**src/rtl/add_accum_ctrl.sv**
```systemverilog
// Accumulation controller for the 64-bit carry-lookahead adder stage.
// Streams operands into the adder and collects the running sum plus a sticky carry flag.
module add_accum_ctrl #(
    parameter int CNT_W = 16
) (
    input  logic             i_clk,
    input  logic             i_rst,
    input  logic             i_start,
    input  logic [CNT_W-1:0] i_count,
    input  logic             i_op_valid,
    input  logic [63:0]      i_op_data,
    output logic             o_op_ready,
    output logic [63:0]      o_add1,
    output logic [63:0]      o_add2,
    input  logic [64:0]      i_result,
    output logic             o_done_valid,
    input  logic             i_done_ready,
    output logic [63:0]      o_sum,
    output logic             o_overflow,
    output logic             o_busy
);

    typedef enum logic [1:0] {
        IDLE  = 2'd0,
        ACCUM = 2'd1,
        DONE  = 2'd2
    } state_t;

    state_t           r_state;
    state_t           w_next_state;
    logic [63:0]      r_acc;
    logic             r_ovf;
    logic [CNT_W-1:0] r_remaining;
    logic             w_xfer;
    logic             w_start;

    assign w_start = (r_state == IDLE) && i_start;
    assign w_xfer  = (r_state == ACCUM) && i_op_valid;

    always_ff @(posedge i_clk or posedge i_rst) begin
        if (i_rst) begin
            r_state <= IDLE;
        end else begin
            r_state <= w_next_state;
        end
    end

    always_comb begin
        w_next_state = r_state;
        case (r_state)
            IDLE: begin
                if (i_start) begin
                    w_next_state = (i_count == '0) ? DONE : ACCUM;
                end
            end
            ACCUM: begin
                if (w_xfer && (r_remaining == CNT_W'(1))) begin
                    w_next_state = DONE;
                end
            end
            DONE: begin
                if (i_done_ready) begin
                    w_next_state = IDLE;
                end
            end
            default: w_next_state = IDLE;
        endcase
    end

    // Handshake flags come from state alone so no valid/ready input feeds straight through.
    always_comb begin
        o_op_ready   = 1'b0;
        o_done_valid = 1'b0;
        o_busy       = 1'b0;
        case (r_state)
            ACCUM: begin
                o_op_ready = 1'b1;
                o_busy     = 1'b1;
            end
            DONE: begin
                o_done_valid = 1'b1;
                o_busy       = 1'b1;
            end
            default: begin
                o_op_ready   = 1'b0;
                o_done_valid = 1'b0;
                o_busy       = 1'b0;
            end
        endcase
    end

    // The counter is only decremented in ACCUM, where it is always at least one.
    always_ff @(posedge i_clk or posedge i_rst) begin
        if (i_rst) begin
            r_acc       <= '0;
            r_ovf       <= 1'b0;
            r_remaining <= '0;
        end else if (w_start) begin
            r_acc       <= '0;
            r_ovf       <= 1'b0;
            r_remaining <= i_count;
        end else if (w_xfer) begin
            r_acc       <= i_result[63:0];
            r_ovf       <= r_ovf | i_result[64];
            r_remaining <= r_remaining - CNT_W'(1);
        end
    end

    assign o_add1     = r_acc;
    assign o_add2     = i_op_data;
    assign o_sum      = r_acc;
    assign o_overflow = r_ovf;

endmodule

```
**config.mk**
```make
export PLATFORM = asap7
export DESIGN_NAME = add_accum_ctrl
export DESIGN_NICKNAME = d
export VERILOG_FILES = /design/src/rtl/add_accum_ctrl.sv
export SDC_FILE = /design/constraint.sdc
export NUM_CORES = 1
export LEC_CHECK = 0
export BUFFER_PORTS_ARGS = -buffer_cell BUFx3_ASAP7_75t_R
export CORE_MARGIN = 2.5
export CORE_UTILIZATION = 40
export CORNER = BC
export CTS_BUF_LIST = BUFx4_ASAP7_75t_R BUFx8_ASAP7_75t_R
export DETAILED_ROUTE_END_ITERATION = 16
export HOLD_SLACK_MARGIN = 5.0
export PLACE_DENSITY_LB_ADDON = 0.25
export SYNTH_ARGS = -nofsm -noshare
export SYNTH_HDL_FRONTEND = slang
export SYNTH_SLANG_ARGS = --single-unit
```
**constraint.sdc**
```tcl
# times in ps, capacitances in fF
create_clock -name i_clk -period 210 [get_ports i_clk]
set_clock_uncertainty 10 [all_clocks]
set_input_delay 63 -clock i_clk [delete_from_list [all_inputs] [get_ports i_clk]]
set_output_delay 63 -clock i_clk [all_outputs]
set_load 0.5 [all_outputs]
```
==> flow_metrics.env, run 1 <==
export IMPL_fin_crit_ps=238
export IMPL_io_pins=346
export IMPL_ctsHoldBuffers=0
export IMPL_m2_length_um=651
export IMPL_syn_area_um2=65.5
export IMPL_switching_share_pct=34.6
export IMPL_clk_pin_slew_ps=20
export IMPL_postRouteAntennaNets=0
export IMPL_num_fill_cells=833
export IMPL_grt_usage_pct=7.24
export IMPL_yosysWarnings=1
export IMPL_vias=5210
export IMPL_slew_headroom_pct=61.1
export IMPL_wl_per_cell_um=2.68
export IMPL_gr_total_overflow=0
export IMPL_drt_iter0_markers=174
export IMPL_dr_wl_m3_um=829
export IMPL_powerDensity_nw_per_um2=42000
export IMPL_cts_sinks=83
export IMPL_ys_ff_latch=83
export IMPL_drive_gt1_share_pct=44.6
export IMPL_peakVddDrop_mv=8.62
export IMPL_grt_max_degree=84
export IMPL_sequentialPowerShare_pct=32.0
export IMPL_setup_slack_ps=-27.8
export IMPL_internal_power_uw=2300
export IMPL_dr_pass1_iters=4
export IMPL_ys_flop_type="DFFASRHQNx1"
export IMPL_crit_slowest_cell="DFFASRHQNx1"
export IMPL_place_congestion=0.533
export IMPL_placementRows=46
export IMPL_synthCells=478
export IMPL_clkPwrFrac_pct=10.1
export IMPL_path_max_fanout=2
export IMPL_final_common_cell="BUFx3"
export IMPL_cts_inserted_buffers=9
export IMPL_crit_required_ps=137
export IMPL_grt_setup_unrepaired="true"
export IMPL_crit_path_cell_trace="BUFx3 > INVx6 > NAND2x2 > INVx2 > OR2x2 > BUFx3"
export IMPL_arrival_ps=165
export IMPL_finalSetupViolCount=5
export IMPL_slowest_delay_ps=47
export IMPL_grt_pass1_vias=4682
export IMPL_drc=0
export IMPL_multi_input_area_um2=18.4
export IMPL_via_per_inst=6.89
export IMPL_violations="setup timing"
export IMPL_postPlaceCellArea_um2=80.5
export IMPL_postSynth_asyncResetShare_pct=100
export IMPL_hold_viol=0
export IMPL_chipWidth_um=17.8
export IMPL_cp_end_kind="primary output"
export IMPL_start_kind="flop"
export IMPL_core_area_um2=158
export IMPL_hold_path_class="primary input to flop"
export IMPL_die_height_um=17.8
export IMPL_wl_um=2030
export IMPL_path_buf_inv=4
export IMPL_postLayoutCellArea_um2=83.9
export IMPL_comb_power_share_pct=57.9
export IMPL_maxCapViolCount=0
export IMPL_leakage_uw=0.0401
export IMPL_syn_to_final_growth_pct=28.0
export IMPL_fin_nets=810
export IMPL_die_area_um2=317
export IMPL_clock_latency_ps=48
export IMPL_finalMaxSlewViolations=0
export IMPL_worstMarginPinSlew_ps=124
export IMPL_cts_tree="built"
export IMPL_fmax_mhz=4210
export IMPL_ctsLongestPathBuffers=2
export IMPL_grt_pass1_wl_um=2880
export IMPL_worst_path_most_repeated_cell="BUFx3"
export IMPL_ys_seq_area_share_pct=48.0
export IMPL_post_dp_hpwl_um=1570
export IMPL_start_util_pct=41.4
export IMPL_wl_m4_um=344
export IMPL_hold_slack_ps=15.5
export IMPL_critical_path_top_delay_family="flip-flops"
export IMPL_power_switching_uw=1220
export IMPL_dpl_cell_count=729
export IMPL_io_buffers=217
export IMPL_ff_latch_area_um2=31.5
export IMPL_yosysUniqueCellTypes=38
export IMPL_final_cell_mix="BUFx3 (234), DFFASRHQNx1 (83), TIEHIx1 (83)"
export IMPL_n_antenna_cell=0
export IMPL_cts_root_buf="BUFx4"
export IMPL_status="finished with violations"
export IMPL_finalCritPeriodShare_pct=113
export IMPL_worstSetupPathType="flop to primary output"
export IMPL_cts_max_level=3
export IMPL_instances_no_fill=756
export IMPL_avgSynthCellArea_um2=0.137
## registers in the layout (all words and copies together) (netlist names)
register     flops
r_state          2
o_overflow       1
r_remaining     16
o_add1          64
## through the flow
stage	total power (uW)	TNS [ps]	worst slack, ps	util (%)
final	3520	-63.1	-27.8	53.0
after global routing	3680	-137	-34.8	53.0
after CTS	3490	-60.0	-29.1	52.4
after detailed placement	3080	0	12.3	50.8
after global placement	3060	0	13.5	50.8
after floorplan	2400	0	0.602	-
## worst paths after layout
path / startpoint / to / slack (ps) / cells past startpoint
worst max-delay path: r_state[0]$_DFFE_PP0P_ / o_busy / -28 / 6
worst min-delay path: i_result[35] / o_add1[35]$_DFFE_PP0P_ / 15 / 2
worst max register to register: r_state[1]$_DFFE_PP0P_ / r_remaining[5]$_DFFE_PP0P_ / -3 / 7
worst min register to register: r_remaining[10]$_DFFE_PP0P_ / r_remaining[10]$_DFFE_PP0P_ / 29 / 1
max in group asynchronous: i_rst / r_remaining[10]$_DFFE_PP0P_ / 128 / 3
min in group asynchronous: i_rst / o_add1[49]$_DFFE_PP0P_ / 28 / 3
## area by class of cell
cell class                      instances  share of cell area, %
Clock buffer                           11                   1.43
Clock inverter                          4                  0.382
Inverter                               79                   4.26
Multi-Input combinational cell        157                   22.0
Sequential cell                        83                   37.5
Tap cell                               92                   3.20
Tie cell                               83                   4.33
Timing Repair Buffer                  247                   26.9
## metal layers
metal / up-vias / GRT usage (%) / share of wire [%]
M1: 1786 / - / -
M5: 56 / 4.24 / 8.8
M2: 2717 / 14.4 / 32
M3: 469 / 11.7 / 41
M4: 182 / 5.30 / 17
M6: 0 / 0.858 / 1.1
M7: - / 0 / 0
## synth_stat cells (2+ instances only)
cell / number / share of area [%]
AND2x2: 10 / 1.3
AND3x1: 9 / 1.2
AND4x1: 4 / 0.62
AND4x2: 4 / 0.71
AND5x1: 2 / 0.36
AO21x1: 9 / 1.2
AO221x1: 6 / 1.3
AO222x2: 2 / 0.53
AO31x2: 3 / 1.1
AO32x1: 67 / 12
BUFx2: 144 / 16
BUFx3: 5 / 0.67
BUFx6f: 7 / 1.6
DFFASRHQNx1: 83 / 48
INVx1: 77 / 5.1
NAND2x1: 7 / 0.93
NAND3x1: 2 / 0.49
NOR2x1: 7 / 0.93
OAI21x1: 7 / 1.2
OR4x1: 5 / 0.78
## cells by family (layout without fill, tap and decap cells)
group,count (synthesis),after routing,synth area share (%)
and+or+nand+nor,55,55,8.64
DFF,83,83,48.0
AOI/OAI and AO/OA,101,101,18.9
xor gates and xnor gates,1,1,0.245
other,1,83,0.0668
buffers and inverters,237,341,24.1
## power groups by stage
stage / logic [uW] / clock network (uW) / registers [uW]
after floorplan: 1270 / 0 / 1140
after global placement: 1910 / 0 / 1150
after detailed placement: 1930 / 0 / 1150
after CTS: 2000 / 362 / 1130
after global routing: 2160 / 378 / 1140
final: 2040 / 356 / 1130
## what timing repair did
action                                  4_1_cts  5_1_grt
endpoints found under the setup margin        3       44
resized for setup                             6       15
gates cloned                                  0        4
setup buffers                                 7        1
pin swaps                                     1        7
No activity file was read; power rests on OpenSTA's default activity.
==> inputs of run 2 (changes only) <==
- CORE_UTILIZATION: 40 -> 41
==> flow_metrics.env, run 2 (synthesis results as in run 1) <==
export IMPL_grt_usage_pct=7.24
export IMPL_drive_gt1_share_pct=45.6
export IMPL_cts_tree="built"
export IMPL_routed_top_layer="M6"
export IMPL_worstSetupPathType="flop to primary output"
export IMPL_dpl_cell_count=731
export IMPL_m2_length_um=656
export IMPL_gr_total_overflow=0
export IMPL_drc=0
export IMPL_grt_pass1_wl_um=2800
export IMPL_cts_sinks=83
export IMPL_slowest_delay_ps=46
export IMPL_wl_m4_um=317
export IMPL_finalMaxSlewViolations=0
export IMPL_dr_wl_m3_um=853
export IMPL_finalSetupViolCount=26
export IMPL_fin_nets=821
export IMPL_cts_inserted_buffers=9
export IMPL_post_dp_hpwl_um=1580
export IMPL_grt_max_degree=63
export IMPL_slew_headroom_pct=58.1
export IMPL_wl_per_cell_um=2.64
export IMPL_crit_slowest_cell="DFFASRHQNx1"
export IMPL_peakVddDrop_mv=6.90
export IMPL_postRouteAntennaNets=0
export IMPL_io_pins=346
export IMPL_drt_iter0_markers=138
export IMPL_utilization_pct=54.6
export IMPL_wl_um=2030
export IMPL_grt_setup_unrepaired="true"
export IMPL_start_util_pct=41.9
export IMPL_hold_path_class="primary input to asynchronous set/reset pin"
export IMPL_core_area_um2=156
export IMPL_n_antenna_cell=0
export IMPL_place_congestion=0.542
export IMPL_hold_viol=0
export IMPL_vias=5207
export IMPL_io_buffers=217
export IMPL_violations="setup timing"
export IMPL_status="finished with violations"
export IMPL_start_kind="flop"
export IMPL_syn_to_final_growth_pct=30.3
export IMPL_grt_pass1_vias=4778
export IMPL_fin_crit_ps=237
export IMPL_arrival_ps=164
export IMPL_largest_reg_flops=64
export IMPL_cp_end_kind="primary output"
export IMPL_leakage_uw=0.0417
export IMPL_fmax_mhz=4210
export IMPL_setup_slack_ps=-27.4
export IMPL_powerDensity_nw_per_um2=42400
export IMPL_final_common_cell="BUFx3"
export IMPL_chipWidth_um=17.6
export IMPL_cts_max_level=3
export IMPL_worst_path_most_repeated_cell="BUFx3"
export IMPL_hold_slack_ps=11.9
export IMPL_instances_no_fill=768
export IMPL_path_max_fanout=2
export IMPL_die_area_um2=311
export IMPL_placementRows=46
export IMPL_clk_pin_slew_ps=21
export IMPL_ctsLongestPathBuffers=2
export IMPL_clock_latency_ps=49
export IMPL_postLayoutCellArea_um2=85.4
export IMPL_die_height_um=17.6
export IMPL_crit_required_ps=137
export IMPL_cts_root_buf="BUFx4"
export IMPL_dr_pass1_iters=4
export IMPL_crit_path_cell_trace="BUFx3 > INVx6 > NAND2x2 > INVx2 > OR2x2 > BUFx3"
export IMPL_final_cell_mix="BUFx3 (238), DFFASRHQNx1 (83), TIEHIx1 (83)"
export IMPL_postPlaceCellArea_um2=80.9
export IMPL_finalCritPeriodShare_pct=113
export IMPL_via_per_inst=6.78
export IMPL_worstMarginPinSlew_ps=134
export IMPL_maxCapViolCount=0
[run 2: cell count changes in the layout (fill, tap and decap cells not counted), sizes merged]
cell | previous run | this run
BUF | 258 | 268
INV | 83 | 85
[run 2: stage by stage]
stage	setup slack (ps)	TNS, ps	power (uW)
floorplan	0.602	0	2400
global route	-32.3	-330	3770
finish	-27.4	-194	3620
global placement	9.27	0	3080
CTS	-26.4	-55.6	3500
detailed placement	6.26	0	3110
[run 2: final timing paths]
check	startpoint	endpoint	slack [ps]	cells after the start
worst max-delay path	r_state[0]$_DFFE_PP0P_	o_busy	-27	6
worst min-delay path	i_rst	o_add1[20]$_DFFE_PP0P_	12	2
worst max register to register	r_state[1]$_DFFE_PP0P_	o_add1[49]$_DFFE_PP0P_	-8	8
worst min register to register	r_remaining[10]$_DFFE_PP0P_	r_remaining[10]$_DFFE_PP0P_	29	1
max in group asynchronous	i_rst	r_remaining[0]$_DFFE_PP0P_	117	3
min in group i_clk	i_count[10]	r_remaining[10]$_DFFE_PP0P_	15	3
[run 2: worst max-delay path: cells and delay by family, from the launching register on]
| kind | cells | cell delay [ps] |
|---|---|---|
| AND/OR/NAND/NOR | 2 | 25 |
| flip-flops | 1 | 46 |
| buffers and inverters | 4 | 44 |
[run 2: report_power, final]
part / leakage [uW] / total (uW) / internal (uW) / switching [uW]
Sequential: 0.00918 / 1130 / 994 / 133
Combinational: 0.0314 / 2150 / 1250 / 897
Clock: 0.00110 / 347 / 130 / 217
[run 2: area by class of cell]
type | count | area (um2)
sequential | 83 | 31.5
multi-input combinational | 157 | 18.4
clock inverter | 6 | 0.481
inverter | 79 | 3.57
tap | 92 | 2.68
fill | 794 | 70.9
clock buffer | 10 | 1.02
tie | 83 | 3.63
timing repair buffer | 258 | 24.1
[run 2: per-layer routing]
layer,global-route usage (%),vias to the layer above
M4,4.01,194
M6,0.660,0
M7,0,-
M1,-,1809
M2,14.5,2724
M3,12.9,428
M5,4.02,52
[run 2: what timing repair did]
| item | in CTS | in global routing |
|---|---|---|
| cloned | 0 | 6 |
| gates resized for setup | 7 | 22 |
| endpoints found under the hold margin | 0 | 0 |
| setup buffers | 7 | 8 |
| pin swaps | 1 | 21 |
| endpoints found under the setup margin | 3 | 55 |
| hold buffers | 0 | 0 |
==> inputs of run 3 (changes only) <==
==> constraint.sdc (replaced) <==
# times in ps, capacitances in fF
create_clock -name i_clk -period 210 [get_ports i_clk]
set_clock_uncertainty 10 [all_clocks]
set_input_delay 21 -clock i_clk [delete_from_list [all_inputs] [get_ports i_clk]]
set_output_delay 21 -clock i_clk [all_outputs]
set_load 0.5 [all_outputs]
==> flow_metrics.env, run 3 (synthesis results as in run 1) <==
export IMPL_maxCapViolCount=0
export IMPL_core_area_um2=156
export IMPL_clk_pin_slew_ps=19
export IMPL_hold_path_startpoint="i_count[11]"
export IMPL_fin_crit_ps=204
export IMPL_wl_per_cell_um=2.22
export IMPL_hold_path_end="r_remaining[11]$_DFFE_PP0P_"
export IMPL_io_pins=346
export IMPL_cts_root_buf="BUFx4"
export IMPL_peakVddDrop_mv=7.88
export IMPL_dpl_cell_count=727
export IMPL_rr_endpoint="o_add1[3]$_DFFE_PP0P_"
export IMPL_placementRows=46
export IMPL_worstSetupPathType="flop to flop"
export IMPL_hold_path_class="primary input to flop"
export IMPL_n_antenna_cell=0
export IMPL_hold_viol=0
export IMPL_drc=0
export IMPL_finalSetupViolCount=0
export IMPL_postLayoutCellArea_um2=101
export IMPL_slew_headroom_pct=54.7
export IMPL_fin_nets=1047
export IMPL_status="complete, no violations"
export IMPL_wl_um=2210
export IMPL_postRouteAntennaNets=0
export IMPL_final_setup_tns_ps=0
export IMPL_largest_reg_flops=64
export IMPL_start_kind="flop"
export IMPL_leakage_uw=0.0497
export IMPL_path_max_fanout=34
export IMPL_powerDensity_nw_per_um2=37200
export IMPL_ctsLongestPathBuffers=2
export IMPL_instances_no_fill=994
export IMPL_final_common_cell="BUFx2"
export IMPL_grt_pass1_vias=5414
export IMPL_r2r_cells=5
export IMPL_finalCritPeriodShare_pct=97.0
export IMPL_grt_setup_unrepaired="false"
export IMPL_cp_end_kind="flop"
export IMPL_die_area_um2=311
export IMPL_postPlaceCellArea_um2=80.3
export IMPL_cts_inserted_buffers=9
export IMPL_io_buffers=217
export IMPL_place_congestion=0.537
export IMPL_via_per_inst=6.37
export IMPL_syn_to_final_growth_pct=53.7
export IMPL_grt_pass1_wl_um=3070
export IMPL_final_cell_mix="BUFx2 (247), BUFx3 (230), DFFASRHQNx1 (83), TIEHIx1 (83), INVx1 (75)"
export IMPL_power_uw=3750
export IMPL_post_dp_hpwl_um=1570
export IMPL_start_util_pct=41.9
export IMPL_finalMaxSlewViolations=0
export IMPL_grt_usage_pct=7.84
export IMPL_r2r_start="r_state[0]$_DFFE_PP0P_"
export IMPL_worstMarginPinSlew_ps=145
export IMPL_cts_sinks=83
export IMPL_grt_max_degree=65
export IMPL_cts_tree="built"
export IMPL_dr_pass1_iters=4
export IMPL_fmax_mhz=4910
export IMPL_whs_path_depth=5
export IMPL_cts_max_level=3
export IMPL_die_height_um=17.6
export IMPL_arrival_ps=229
export IMPL_drive_gt1_share_pct=59.1
export IMPL_vias=6331
export IMPL_crit_required_ps=235
export IMPL_clock_latency_ps=49
export IMPL_chipWidth_um=17.6
export IMPL_r2r_slack_ps=6
export IMPL_drt_iter0_markers=258
export IMPL_gr_total_overflow=0
## run 3: cell types whose count changed in the layout (fill, tap and decap cells not counted), sizes merged
cell,delta
BUF,+229
INV,-3
## run 3: repair_timing
action,4_1_cts,5_1_grt
setup buffers,2,2
pin swaps,0,1
setup endpoints to repair,2,17
resized for setup,0,5
hold endpoints to repair,111,82
hold buffers,151,96
## run 3: layout make-up
cell class / count / area (um2)
inverters: 79 / 3.57
fillers: 735 / 55.6
clock inverters: 3 / 0.248
multi-input cells: 157 / 18.3
clock buffers: 13 / 1.55
tie cells: 83 / 3.63
flip-flops and latches: 83 / 31.5
well taps: 92 / 2.68
repair buffers: 484 / 39.3
## run 3: stage by stage
stage,utilization [%],hold WS [ps],setup WS [ps]
2_1_floorplan,-,11.6,19.6
3_3_place_gp,51.4,26.4,17.1
3_5_place_dp,51.4,26.4,13.8
4_1_cts,59.7,-25.3,0.726
5_1_grt,64.4,7.85,0.671
6_report,64.4,9.41,6.23
## run 3: report_power, final
group / switching, uW / total (uW) / internal [uW]
Sequential: 130 / 1130 / 995
Clock: 211 / 397 / 186
Combinational: 941 / 2220 / 1280
## run 3: worst max-delay path by stage
stage | slack, ps | endpoint | cells after the start | startpoint
final | 6 | o_add1[3]$_DFFE_PP0P_ | 5 | r_state[0]$_DFFE_PP0P_
after global routing | 0.7 | o_busy | 5 | r_state[0]$_DFFE_PP0P_
after CTS | 0.7 | o_busy | 6 | r_state[0]$_DFFE_PP0P_
after detailed placement | 14 | o_add1[10]$_DFFE_PP0P_ | 5 | r_state[1]$_DFFE_PP0P_
after global placement | 17 | r_remaining[14]$_DFFE_PP0P_ | 5 | r_state[1]$_DFFE_PP0P_
after floorplan | 20 | r_remaining[15]$_DFFE_PP0P_ | 5 | r_remaining[4]$_DFFE_PP0P_
## run 3: worst max-delay path, stage by stage, from the launching register on
cell         delay (ps)
DFFASRHQNx1          44
BUFx6f               19
NAND3x2              16
OA31x2               38
BUFx6f               24
AO32x1               28
## run 3: metal layers
metal	share of wire [%]	GRT usage [%]	up-vias	routed length (um)
M7	0	0	-	0
M6	0.77	0.760	0	17
M5	7.0	3.34	54	155
M4	15	3.65	198	328
M3	46	15.0	604	1010
M2	31	16.0	3214	692
M1	-	-	2261	-
